$ cat src/rtl/nibble_pair_assembler.sv
// Pairs consecutive 4-bit nibbles into (high, low) tuples, queues them in a small FIFO,
// and drains one pair per enabled cycle onto registered output fields.
module nibble_pair_assembler #(
  parameter int DEPTH = 4,
  parameter int CNT_W = 16
) (
  input  logic                       _i_clk,
  input  logic                       _i_rst,
  input  logic [3:0]                 _i_in_nibble,
  input  logic                       _i_in_valid,
  output logic                       _o_in_ready,
  input  logic                       _i_flush,
  input  logic                       _i_out_en,
  output logic [3:0]                 _o_output1,
  output logic [3:0]                 _o_output2,
  output logic                       _o_out_valid,
  output logic [CNT_W-1:0]           _o_pair_count,
  output logic [$clog2(DEPTH):0]     _o_level,
  output logic [0:0]                 _o_dbg_state
);

  localparam int LW = $clog2(DEPTH) + 1;
  localparam int PW = $clog2(DEPTH);

  localparam logic [0:0] ST_HI = 1'b0;
  localparam logic [0:0] ST_LO = 1'b1;

  // Input handshake: a nibble is transferred on any edge where _i_in_valid and
  // _o_in_ready are both high; ready never depends on _i_in_valid or a same-edge pop.
  logic [0:0]       state_q, state_d;
  logic [3:0]       held_q, held_d;
  logic [7:0]       mem_q [DEPTH];
  logic [PW-1:0]    wr_ptr_q, rd_ptr_q;
  logic [LW-1:0]    level_q, level_d;
  logic [3:0]       out1_q, out2_q;
  logic             out_valid_q;
  logic [CNT_W-1:0] cnt_q;

  logic in_ready;
  logic accept;
  logic push;
  logic pop;

  assign in_ready = !_i_rst && ((state_q == ST_HI) || (level_q < LW'(DEPTH)));
  assign accept   = _i_in_valid && in_ready;
  // A flushed beat in LO is consumed but never reaches the FIFO.
  assign push     = accept && (state_q == ST_LO) && !_i_flush;
  assign pop      = _i_out_en && (level_q != '0);

  always_comb begin
    state_d = state_q;
    held_d  = held_q;
    if ((state_q == ST_LO) && _i_flush) begin
      state_d = ST_HI;
    end else if (accept) begin
      if (state_q == ST_HI) begin
        held_d  = _i_in_nibble;
        state_d = ST_LO;
      end else begin
        state_d = ST_HI;
      end
    end
  end

  always_comb begin
    level_d = level_q;
    case ({push, pop})
      2'b10:   level_d = level_q + LW'(1);
      2'b01:   level_d = level_q - LW'(1);
      default: level_d = level_q;
    endcase
  end

  always_ff @(posedge _i_clk) begin
    if (_i_rst) begin
      state_q     <= ST_HI;
      held_q      <= '0;
      wr_ptr_q    <= '0;
      rd_ptr_q    <= '0;
      level_q     <= '0;
      out1_q      <= '0;
      out2_q      <= '0;
      out_valid_q <= 1'b0;
      cnt_q       <= '0;
    end else begin
      state_q <= state_d;
      held_q  <= held_d;
      level_q <= level_d;
      if (push) wr_ptr_q <= wr_ptr_q + PW'(1);
      // Idle cycles drive zeros because the downstream pipeline samples every cycle.
      if (pop) begin
        rd_ptr_q    <= rd_ptr_q + PW'(1);
        out1_q      <= mem_q[rd_ptr_q][7:4];
        out2_q      <= mem_q[rd_ptr_q][3:0];
        out_valid_q <= 1'b1;
        cnt_q       <= cnt_q + CNT_W'(1);
      end else begin
        out1_q      <= '0;
        out2_q      <= '0;
        out_valid_q <= 1'b0;
      end
    end
  end

  always_ff @(posedge _i_clk) begin
    if (push) mem_q[wr_ptr_q] <= {held_q, _i_in_nibble};
  end

  assign _o_in_ready   = in_ready;
  assign _o_output1    = out1_q;
  assign _o_output2    = out2_q;
  assign _o_out_valid  = out_valid_q;
  assign _o_pair_count = cnt_q;
  assign _o_level      = level_q;
  assign _o_dbg_state  = state_q;

endmodule

$ cat config.mk
export PLATFORM = asap7
export DESIGN_NAME = nibble_pair_assembler
export DESIGN_NICKNAME = d
export VERILOG_FILES = /design/src/rtl/nibble_pair_assembler.sv
export SDC_FILE = /design/constraint.sdc
export NUM_CORES = 1
export LEC_CHECK = 0
export BUFFER_PORTS_ARGS = -buffer_cell BUFx2_ASAP7_75t_R
export CAP_MARGIN = 20
export CORE_UTILIZATION = 53
export CORNER = BC
export CTS_CLUSTER_DIAMETER = 5
export DETAILED_ROUTE_END_ITERATION = 10
export GPL_TIMING_DRIVEN = 0
export PLACE_DENSITY = 0.76
export SETUP_SLACK_MARGIN = 15.0
export SLEW_MARGIN = 0
export SYNTH_ARGS = -nofsm -noshare
export SYNTH_HDL_FRONTEND = slang
export SYNTH_SLANG_ARGS = --single-unit
$ cat constraint.sdc
# times in ps, capacitances in fF
create_clock -name _i_clk -period 175 [get_ports _i_clk]
set_input_delay 8.75 -clock _i_clk [delete_from_list [all_inputs] [get_ports _i_clk]]
set_output_delay 8.75 -clock _i_clk [all_outputs]
set_load 1 [all_outputs]
# Yosys cells after proc, flatten, opt, wreduce, memory -nomap -nowiden
# Memory sizes are Yosys's and may differ from the RTL's. A register that Yosys moved wholly into a read port is not among the register bits.
# Index checks and enable logic that the tools add are counted.
[classes] addsub=5 magnitude_cmp=1 n_eq_ne=2 mux=5 bitwise=3 reduce_logical=14
[ops] op="$add 16x1->16 const B" count=1
[ops] op="$logic_and 1x1->1" count=6
[ops] op="$pmux 3 s2" count=1
[ops] op="$add 2x1->2 const B" count=2
[ops] op="$mux 1" count=4
[ops] op="$reduce_or 2->1" count=2
[ops] op="$add 3x1->3 const B" count=1
[ops] op="$lt 3x3->1 const B" count=1
[ops] op="$not 1->1" count=3
[ops] op="$reduce_and 3->1" count=1
[ops] op="$reduce_bool 3->1" count=1
[ops] op="$sub 3x1->3 const B" count=1
[ops] op="$eq 2x1->1 const B" count=1
[ops] op="$eq 2x2->1 const B" count=1
[ops] op="$logic_not 1->1" count=2
[ops] op="$reduce_bool 2->1" count=1
[ops] op="$logic_or 1x1->1" count=1
[totals] regBits=29 ram_bits=32 inputBits=9 output_inout_bits=30 word_cells=38 memories=1
[memory_table] name="mem_q" depth=4 width=8 read_ports=1 rd_clocked_by_memory_dff=1 write_ports=1 line_no="32" rtl="logic [7:0] mem_q [DEPTH];"

# Depth between registers and ports, before layout
# Gate-level depths: netlist of the first run.
[depth] ltp_word=8 ltp_mapped=7 ltp_nobuf=4

# Least setup slack after synthesis of the first run
# Ideal clock, no wire load.
[synth_path] kind="flip-flop to flip-flop" start="register cnt_q[2], in the netlist _o_pair_count[2]" end="register cnt_q[15], in the netlist _o_pair_count[15]" t_arrival_ps=169.8 required_time_ps=160.6 setup_slack_ps=-9.2 stages_incl_launch_ff=6 n_path_buf=1 synth_period_minus_slack_ps=184.2 cell_sequence="DFFHQNx1 OR4x1 OR4x2 BUFx6f OR5x1 OAI21x1"
[synth_between] elab_chain_cells=1
[synth_rtl] element="start, declared" line_no="37" rtl="logic [CNT_W-1:0] cnt_q;"
[synth_rtl] element="start signal, assigned" line_no="96" rtl="cnt_q <= cnt_q + CNT_W'(1);"
[synth_rtl] element="$add 16x1->16" line_no="96"
# No other way between the ends.
# A chain may end at the register's enable or synchronous reset.

# Worst setup path in the final report of the first run
[layout_path] start="register level_q[2], in the netlist _o_level[2]" end="register cnt_q[6], in the netlist _o_pair_count[6]"
[layout_between] elab_chain_cells=2
[layout_rtl] element="start, declared" line_no="34" rtl="logic [LW-1:0] level_q, level_d;"
[layout_rtl] element="start signal, assigned" line_no="88" rtl="level_q <= level_d;"
[layout_rtl] element="$reduce_bool 3->1" line_no="48" rtl="assign pop = _i_out_en && (level_q != '0);"
[layout_rtl] element="$logic_and 1x1->1" line_no="48"
# No other way between the ends.

==> results_dict.tcl, run 1 <==
set metrics [dict create \
    r2r_slack_ps -4 \
    ir_worst_vdd_mv 5.48 \
    area_growth_pct 23.5 \
    cts_sinks 69 \
    post_drt_wl_per_cell_um 1.69 \
    diodes 0 \
    crit_path_max_fanout 6 \
    rsz0062_at_grt "true" \
    yosysTopAreaCell "DFFHQNx1" \
    setup_viol 14 \
    drt_iter0_markers 17 \
    slew_headroom_pct 79.8 \
    track_usage_pct 8.75 \
    insertion_delay_ps 45 \
    period_share_pct 102 \
    whs_ps 3.20 \
    arrival_ps 218 \
    tightest_slew_ps 64.6 \
    syn-cell-area_um2 46.2 \
    nNetsFinal 448 \
    fmax_mhz 5590 \
    p_leak_nw 43.2 \
    synth_cells 354 \
    grt_pass1_wl_mm 1.40 \
    clk_path_buf_depth 2 \
    die_h_um 11.3 \
    fin_ws_ps -3.91 \
    ys_seq_area_share_pct 43.6 \
    synth_warnings 1 \
    synth_top_area_share_pct 43.6 \
    clk_pin_slew_ps 22 \
    cp-start-kind "register" \
    drv_cap 0 \
    critPathKind "register to register" \
    filler_cell_count 435 \
    period_needed_ps 179 \
    num_vias 3299 \
    num_rows 34 \
    r2r-start "_o_level[2]$_SDFFE_PP0P_" \
    place_congestion 0.513 \
    finalHoldViolCount 0 \
    cts_tree "built" \
    drc 0 \
    skew_ps 3.81 \
    gr-total-overflow 0 \
    ant_nets 0 \
    cts_buffers 9 \
    core_area_um2 85.3 \
    die_area_um2 128 \
    p_per_area_nw_per_um2 19800 \
    slew_violations 0 \
    htree_levels 3 \
    grt_pass1_vias 3194 \
    r2r_cells 7 \
    grt_max_degree 11 \
    ioPinCount 39 \
    place.port_buffers 37 \
    ys_ff_latch 69 \
    status "finished with violations" \
    final_util_pct 66.8 \
    syn_nets 363 \
    min_path_type "primary input to register" \
    synth_area_leaders "DFFHQNx1 44%, NAND2x1 11%, OA21x2 9.5%" \
    synth_area_per_cell_um2 0.130 \
    vias_per_cell 6.44 \
    cts_root_buf "BUFx2" \
    drtPass1Iterations 2 \
    crit_start "_o_level[2]$_SDFFE_PP0P_" \
    initial_core_util_pct 54.1 \
    p_total_mw 1.13 \
    violations "setup timing" \
    endpoint "_o_pair_count[6]$_SDFFE_PP0P_" \
    die_w_um 11.3 \
    required_ps 214 \
    end_kind "register" \
    synth_cell_types 31 \
    dp_hpwl_um 559 \
    drive_gt1_share_pct 49.1 \
    worstReg2RegEnd "_o_pair_count[6]$_SDFFE_PP0P_" \
    wl_um 863 \
]
-- kinds of logic after synthesis --
logic type	synth area share, %
buffers and inverters	9.63
AND/OR/NAND/NOR	23.3
flip-flops	43.6
AO/OA/AOI/OAI	21.4
XOR/XNOR	2.08
-- critical path: stages (launching register included) --
cell and delay (ps):
DFFHQNx1 41, BUFx6f 16, AND3x4 17, OR4x2 34, BUFx6f 16, BUFx6f 14, XNOR2x2 20, AND2x2 14
-- cell usage in the layout (no fill, tap or decap) --
master	netlist	layout
BUFx2	8	71
DFFHQNx1	69	65
INVx1	57	57
NAND2x1	57	50
OA21x2	43	43
OA211x2	21	21
BUFx3	7	20
BUFx6f	2	13
OR4x1	10	10
AND3x1	9	9
NAND2x2	0	7
AO21x1	7	7
XNOR2x2	6	6
AND2x2	6	6
OR3x1	6	6
AOI21x1	6	6
NOR2x1	6	5
OR2x2	5	5
AO31x2	5	5
BUFx12f	0	4
OR5x1	4	4
DFFHQNx2	0	4
OR4x2	3	3
OAI21x1	2	2
NOR3x1	2	2
BUFx4f	4	2
OR3x2	1	1
NAND3x1	1	1
AND3x4	0	1
OA31x2	1	1
AND4x1	1	1
NOR2x2	0	1
AND5x1	1	1
AO21x2	1	1
AND3x2	2	1
OR3x4	1	1
INVx3	0	1
-- repair_timing --
| action | 4_1_cts | 5_1_grt |
|---|---|---|
| hold buffers | 13 | 0 |
| pin swaps | 11 | 6 |
| hold endpoints to repair | 28 | 0 |
| setup buffers | 20 | 3 |
| cloned | 1 | 0 |
| resized for setup | 14 | 3 |
| endpoints found under the setup margin | 46 | 57 |
-- cells in the mapped netlist --
| master | n |
|---|---|
| AOI21x1 | 6 |
| OR3x2 | 1 |
| OA211x2 | 21 |
| NAND2x1 | 57 |
| AO21x1 | 7 |
| OR2x2 | 5 |
| BUFx3 | 7 |
| AND3x1 | 9 |
| OR5x1 | 4 |
| BUFx2 | 8 |
| INVx1 | 57 |
| BUFx6f | 2 |
| XNOR2x2 | 6 |
| NOR3x1 | 2 |
| NOR2x1 | 6 |
| BUFx4f | 4 |
| OA21x2 | 43 |
| AND4x1 | 1 |
| AND5x1 | 1 |
| OR3x4 | 1 |
| AND3x2 | 2 |
| AO31x2 | 5 |
| DFFHQNx1 | 69 |
| OA31x2 | 1 |
| AND2x2 | 6 |
| OR3x1 | 6 |
| OAI21x1 | 2 |
| OR4x1 | 10 |
| NAND3x1 | 1 |
| AO21x2 | 1 |
| OR4x2 | 3 |
-- metrics by stage --
stage	TNS [ps]	instance area (um^2)	cells	setup slack, ps
2_1_floorplan	-29.6	47.5	354	-5.73
3_3_place_gp	-147	52.1	459	-13.9
3_5_place_dp	-157	52.1	459	-14.0
4_1_cts	-6.41	56.6	509	-2.77
5_1_grt	-75.3	57.0	512	-7.21
6_report	-20.9	57.0	512	-3.91
-- state kept, by name, indices dropped and copies added (netlist names) --
name and flops:
_o_level 3, mem_q 32, held_q 4, _o_output1 4, _o_pair_count 16, _o_out_valid 1, wr_ptr_q 2, rd_ptr_q 2
_o_output2 4, _o_dbg_state 1
-- per-layer routing --
layer	GRT usage [%]	up-vias	part of all wire [%]	routed length (um)
M7	0	-	0	0
M6	0	0	0	0
M5	3.16	0	3.2	28
M4	2.92	32	11	94
M3	17.0	170	47	402
M2	19.8	1762	39	338
M1	-	1335	-	-
-- power by group --
| group | switching (mW) | internal (mW) |
|---|---|---|
| clock network | 0.205 | 0.121 |
| registers | 0.0246 | 0.635 |
| logic | 0.0541 | 0.0875 |
-- area by class of cell --
cell class | count | area (um^2) | area share [%]
buffer | 21 | 2.90 | 5.09
clock buffer | 15 | 1.14 | 2.00
clock inverter | 1 | 0.0729 | 0.128
inverter | 57 | 2.49 | 4.37
multi-input combinational | 207 | 22.2 | 38.9
sequential | 69 | 20.2 | 35.4
tap | 68 | 1.98 | 3.48
timing repair buffer | 74 | 6.07 | 10.6
-- how the worst min path moves through the flow --
stage               depth (start not counted)            start  slack (ps)                   endpoint
floorplan                                   1  _i_in_nibble[3]          14      mem_q[1][3]$_DFFE_PP_
global placement                            3         _i_flush          29  _o_dbg_state$_SDFFE_PP0P_
detailed placement                          3         _i_flush          29  _o_dbg_state$_SDFFE_PP0P_
CTS                                         4        _i_out_en         0.5   _o_level[2]$_SDFFE_PP0P_
global route                                4  _i_in_nibble[0]           2      mem_q[2][0]$_DFFE_PP_
finish                                      4        _i_out_en           3   _o_level[2]$_SDFFE_PP0P_
No activity file was read; power rests on OpenSTA's default activity.
==> run 2: changes to the inputs <==
Settings changed: CORE_UTILIZATION 53 to 55, CTS_BUF_LIST set to BUFx8_ASAP7_75t_R, PLACE_DENSITY 0.76 to 0.78.
==> run 2 against run 1 <==
Effect of this change:
- the run now ends clean
- final cell count up 2.9%
- combinational power up 6%
- wire length up 8.3%
- non-clock buffer count up 17
==> results_dict.tcl, run 2 (synthesis gave the netlist of run 1 again) <==
set metrics [dict create \
    fin_area_um2 61.6 \
    track_usage_pct 9.40 \
    register_area_um2 20.2 \
    drive_gt1_share_pct 55.7 \
    filler_cell_count 384 \
    cts_sinks 69 \
    r2r-start "_o_level[1]$_SDFFE_PP0P_" \
    nNetsFinal 465 \
    p_leak_nw 50.9 \
    largest_reg_flops 32 \
    path_buf_inv 1 \
    drv_cap 0 \
    period_needed_ps 174 \
    end_kind "register" \
    p_int_mw 1.02 \
    multiInputGateArea_um2 23.4 \
    power_switching_mw 0.344 \
    hp-start "_i_in_nibble[2]" \
    largest-register "mem_q" \
    dp_hpwl_um 559 \
    slew_headroom_pct 79.5 \
    diodes 0 \
    fin_tns_setup_ps 0 \
    place_congestion 0.517 \
    wl_m3_um 447 \
    ir_worst_vdd_mv 8.70 \
    core_area_um2 81.3 \
    whs_ps 0.858 \
    pwr-share-comb_pct 11.0 \
    setup_viol 0 \
    gr-total-overflow 0 \
    slew_violations 0 \
    pwr-share-seq_pct 49.3 \
    dr_wl_m4_um 76 \
    critPathKind "register to register" \
    num_rows 33 \
    arrival_ps 210 \
    use_m4_pct 2.56 \
    insertion_delay_ps 41 \
    required_ps 212 \
    finalHoldViolCount 0 \
    htree_levels 3 \
    die_h_um 11.2 \
    grt_pass1_wl_mm 1.50 \
    gr-usage-m2_pct 21.9 \
    die_area_um2 125 \
    cts_tree "built" \
    crit_chain "AND3x4 -> OR4x2 -> BUFx6f -> OR4x1 -> AO21x2" \
    area_growth_pct 33.4 \
    max_stage_delay_ps 47 \
    clkPwrFrac_pct 39.7 \
    clk_pin_slew_ps 12 \
    wl_um 935 \
    cp-start-kind "register" \
    initial_core_util_pct 56.8 \
    place.port_buffers 37 \
    period_share_pct 99.2 \
    vias_per_cell 6.51 \
    fmax_mhz 5760 \
    worstHoldEndpoint "mem_q[1][2]$_DFFE_PP_" \
    ioPinCount 39 \
    tightest_slew_ps 65.7 \
    min_path_type "primary input to register" \
    r2r_slack_ps 1 \
    status "finished clean" \
    crit_slowest_cell "DFFHQNx2" \
    p_per_area_nw_per_um2 22100 \
    die_w_um 11.2 \
    grt_max_degree 14 \
    skew_ps 2.70 \
    critPathTopFamily "simple AND/OR/NAND/NOR gates" \
    drtPass1Iterations 4 \
    swShare_pct 25.3 \
    placed_cell_area_um2 52.1 \
    drt_iter0_markers 77 \
    post_drt_wl_per_cell_um 1.77 \
    rsz0062_at_grt "true" \
    mostFrequentLayoutCells "65 x DFFHQNx1, 58 x BUFx2, 57 x INVx1" \
    final_common_cell "DFFHQNx1" \
    r2r_cells 5 \
    worstReg2RegEnd "_o_pair_count[9]$_SDFFE_PP0P_" \
    crit_path_max_fanout 10 \
    busiest_layer "M2" \
    num_vias 3431 \
    clk_path_buf_depth 2 \
    wl_m2_um 386 \
    drc 0 \
    grt_pass1_vias 3172 \
    cts_buffers 9 \
    ant_nets 0 \
    min_path_cells 3 \
    global_route.usage.m3_pct 18.4 \
    cts_root_buf "BUFx8" \
]
run 2: timing repair:
action	in CTS	in global routing
resized for setup	17	27
setup endpoints to repair	47	51
endpoints found under the hold margin	24	1
setup buffers	33	2
hold buffers	13	1
pin swaps	6	8
gates cloned	4	1
run 2: cell type report:
type	count	share of cell area (%)
plain buffers	21	4.59
clock buffers	10	2.84
clock inverters	6	0.924
inverters	57	4.05
multi-input cells	207	38.0
flip-flops and latches	69	32.8
well taps	66	3.13
repair buffers	91	13.7
run 2: metrics by stage:
step	total power, mW	instances	worst slack (ps)	util [%]
global route	1.38	527	-1.83	75.7
CTS	1.35	523	4.76	73.6
finish	1.36	527	1.36	75.7
floorplan	0.797	354	-5.73	-
detailed placement	0.814	457	-14.7	64.0
global placement	0.813	457	-14.1	64.0
run 2: how the worst max path moves through the flow:
| stage | slack (ps) | depth (start not counted) | start | end |
|---|---|---|---|---|
| global placement | -14 | 5 | _o_pair_count[2]$_SDFFE_PP0P_ | _o_pair_count[11]$_SDFFE_PP0P_ |
| finish | 1 | 5 | _o_level[1]$_SDFFE_PP0P_ | _o_pair_count[9]$_SDFFE_PP0P_ |
| floorplan | -6 | 5 | _o_pair_count[2]$_SDFFE_PP0P_ | _o_pair_count[11]$_SDFFE_PP0P_ |
| detailed placement | -15 | 5 | _o_pair_count[2]$_SDFFE_PP0P_ | _o_pair_count[11]$_SDFFE_PP0P_ |
| global route | -2 | 6 | _o_level[1]$_SDFFE_PP0P_ | _o_pair_count[8]$_SDFFE_PP0P_ |
| CTS | 5 | 4 | _o_pair_count[9]$_SDFFE_PP0P_ | _o_pair_count[15]$_SDFFE_PP0P_ |
run 2: power groups by stage:
| stage | sequential (mW) | combinational [mW] | clock (mW) |
|---|---|---|---|
| after floorplan | 0.684 | 0.113 | 0 |
| after global placement | 0.686 | 0.127 | 0 |
| after detailed placement | 0.686 | 0.128 | 0 |
| after CTS | 0.667 | 0.143 | 0.538 |
| after global routing | 0.672 | 0.156 | 0.556 |
| final | 0.671 | 0.150 | 0.540 |
run 2: worst min-delay path, delay by kind of cell:
family	cells	cell delay [ps]
buffers and inverters	2	27
AOI/OAI and AO/OA	1	17
run 2: layer usage:
metal	part of all wire [%]	up-vias
M2	41	1859
M4	8.1	33
M3	48	170
M6	0	0
M7	0	-
M1	-	1369
M5	2.6	0
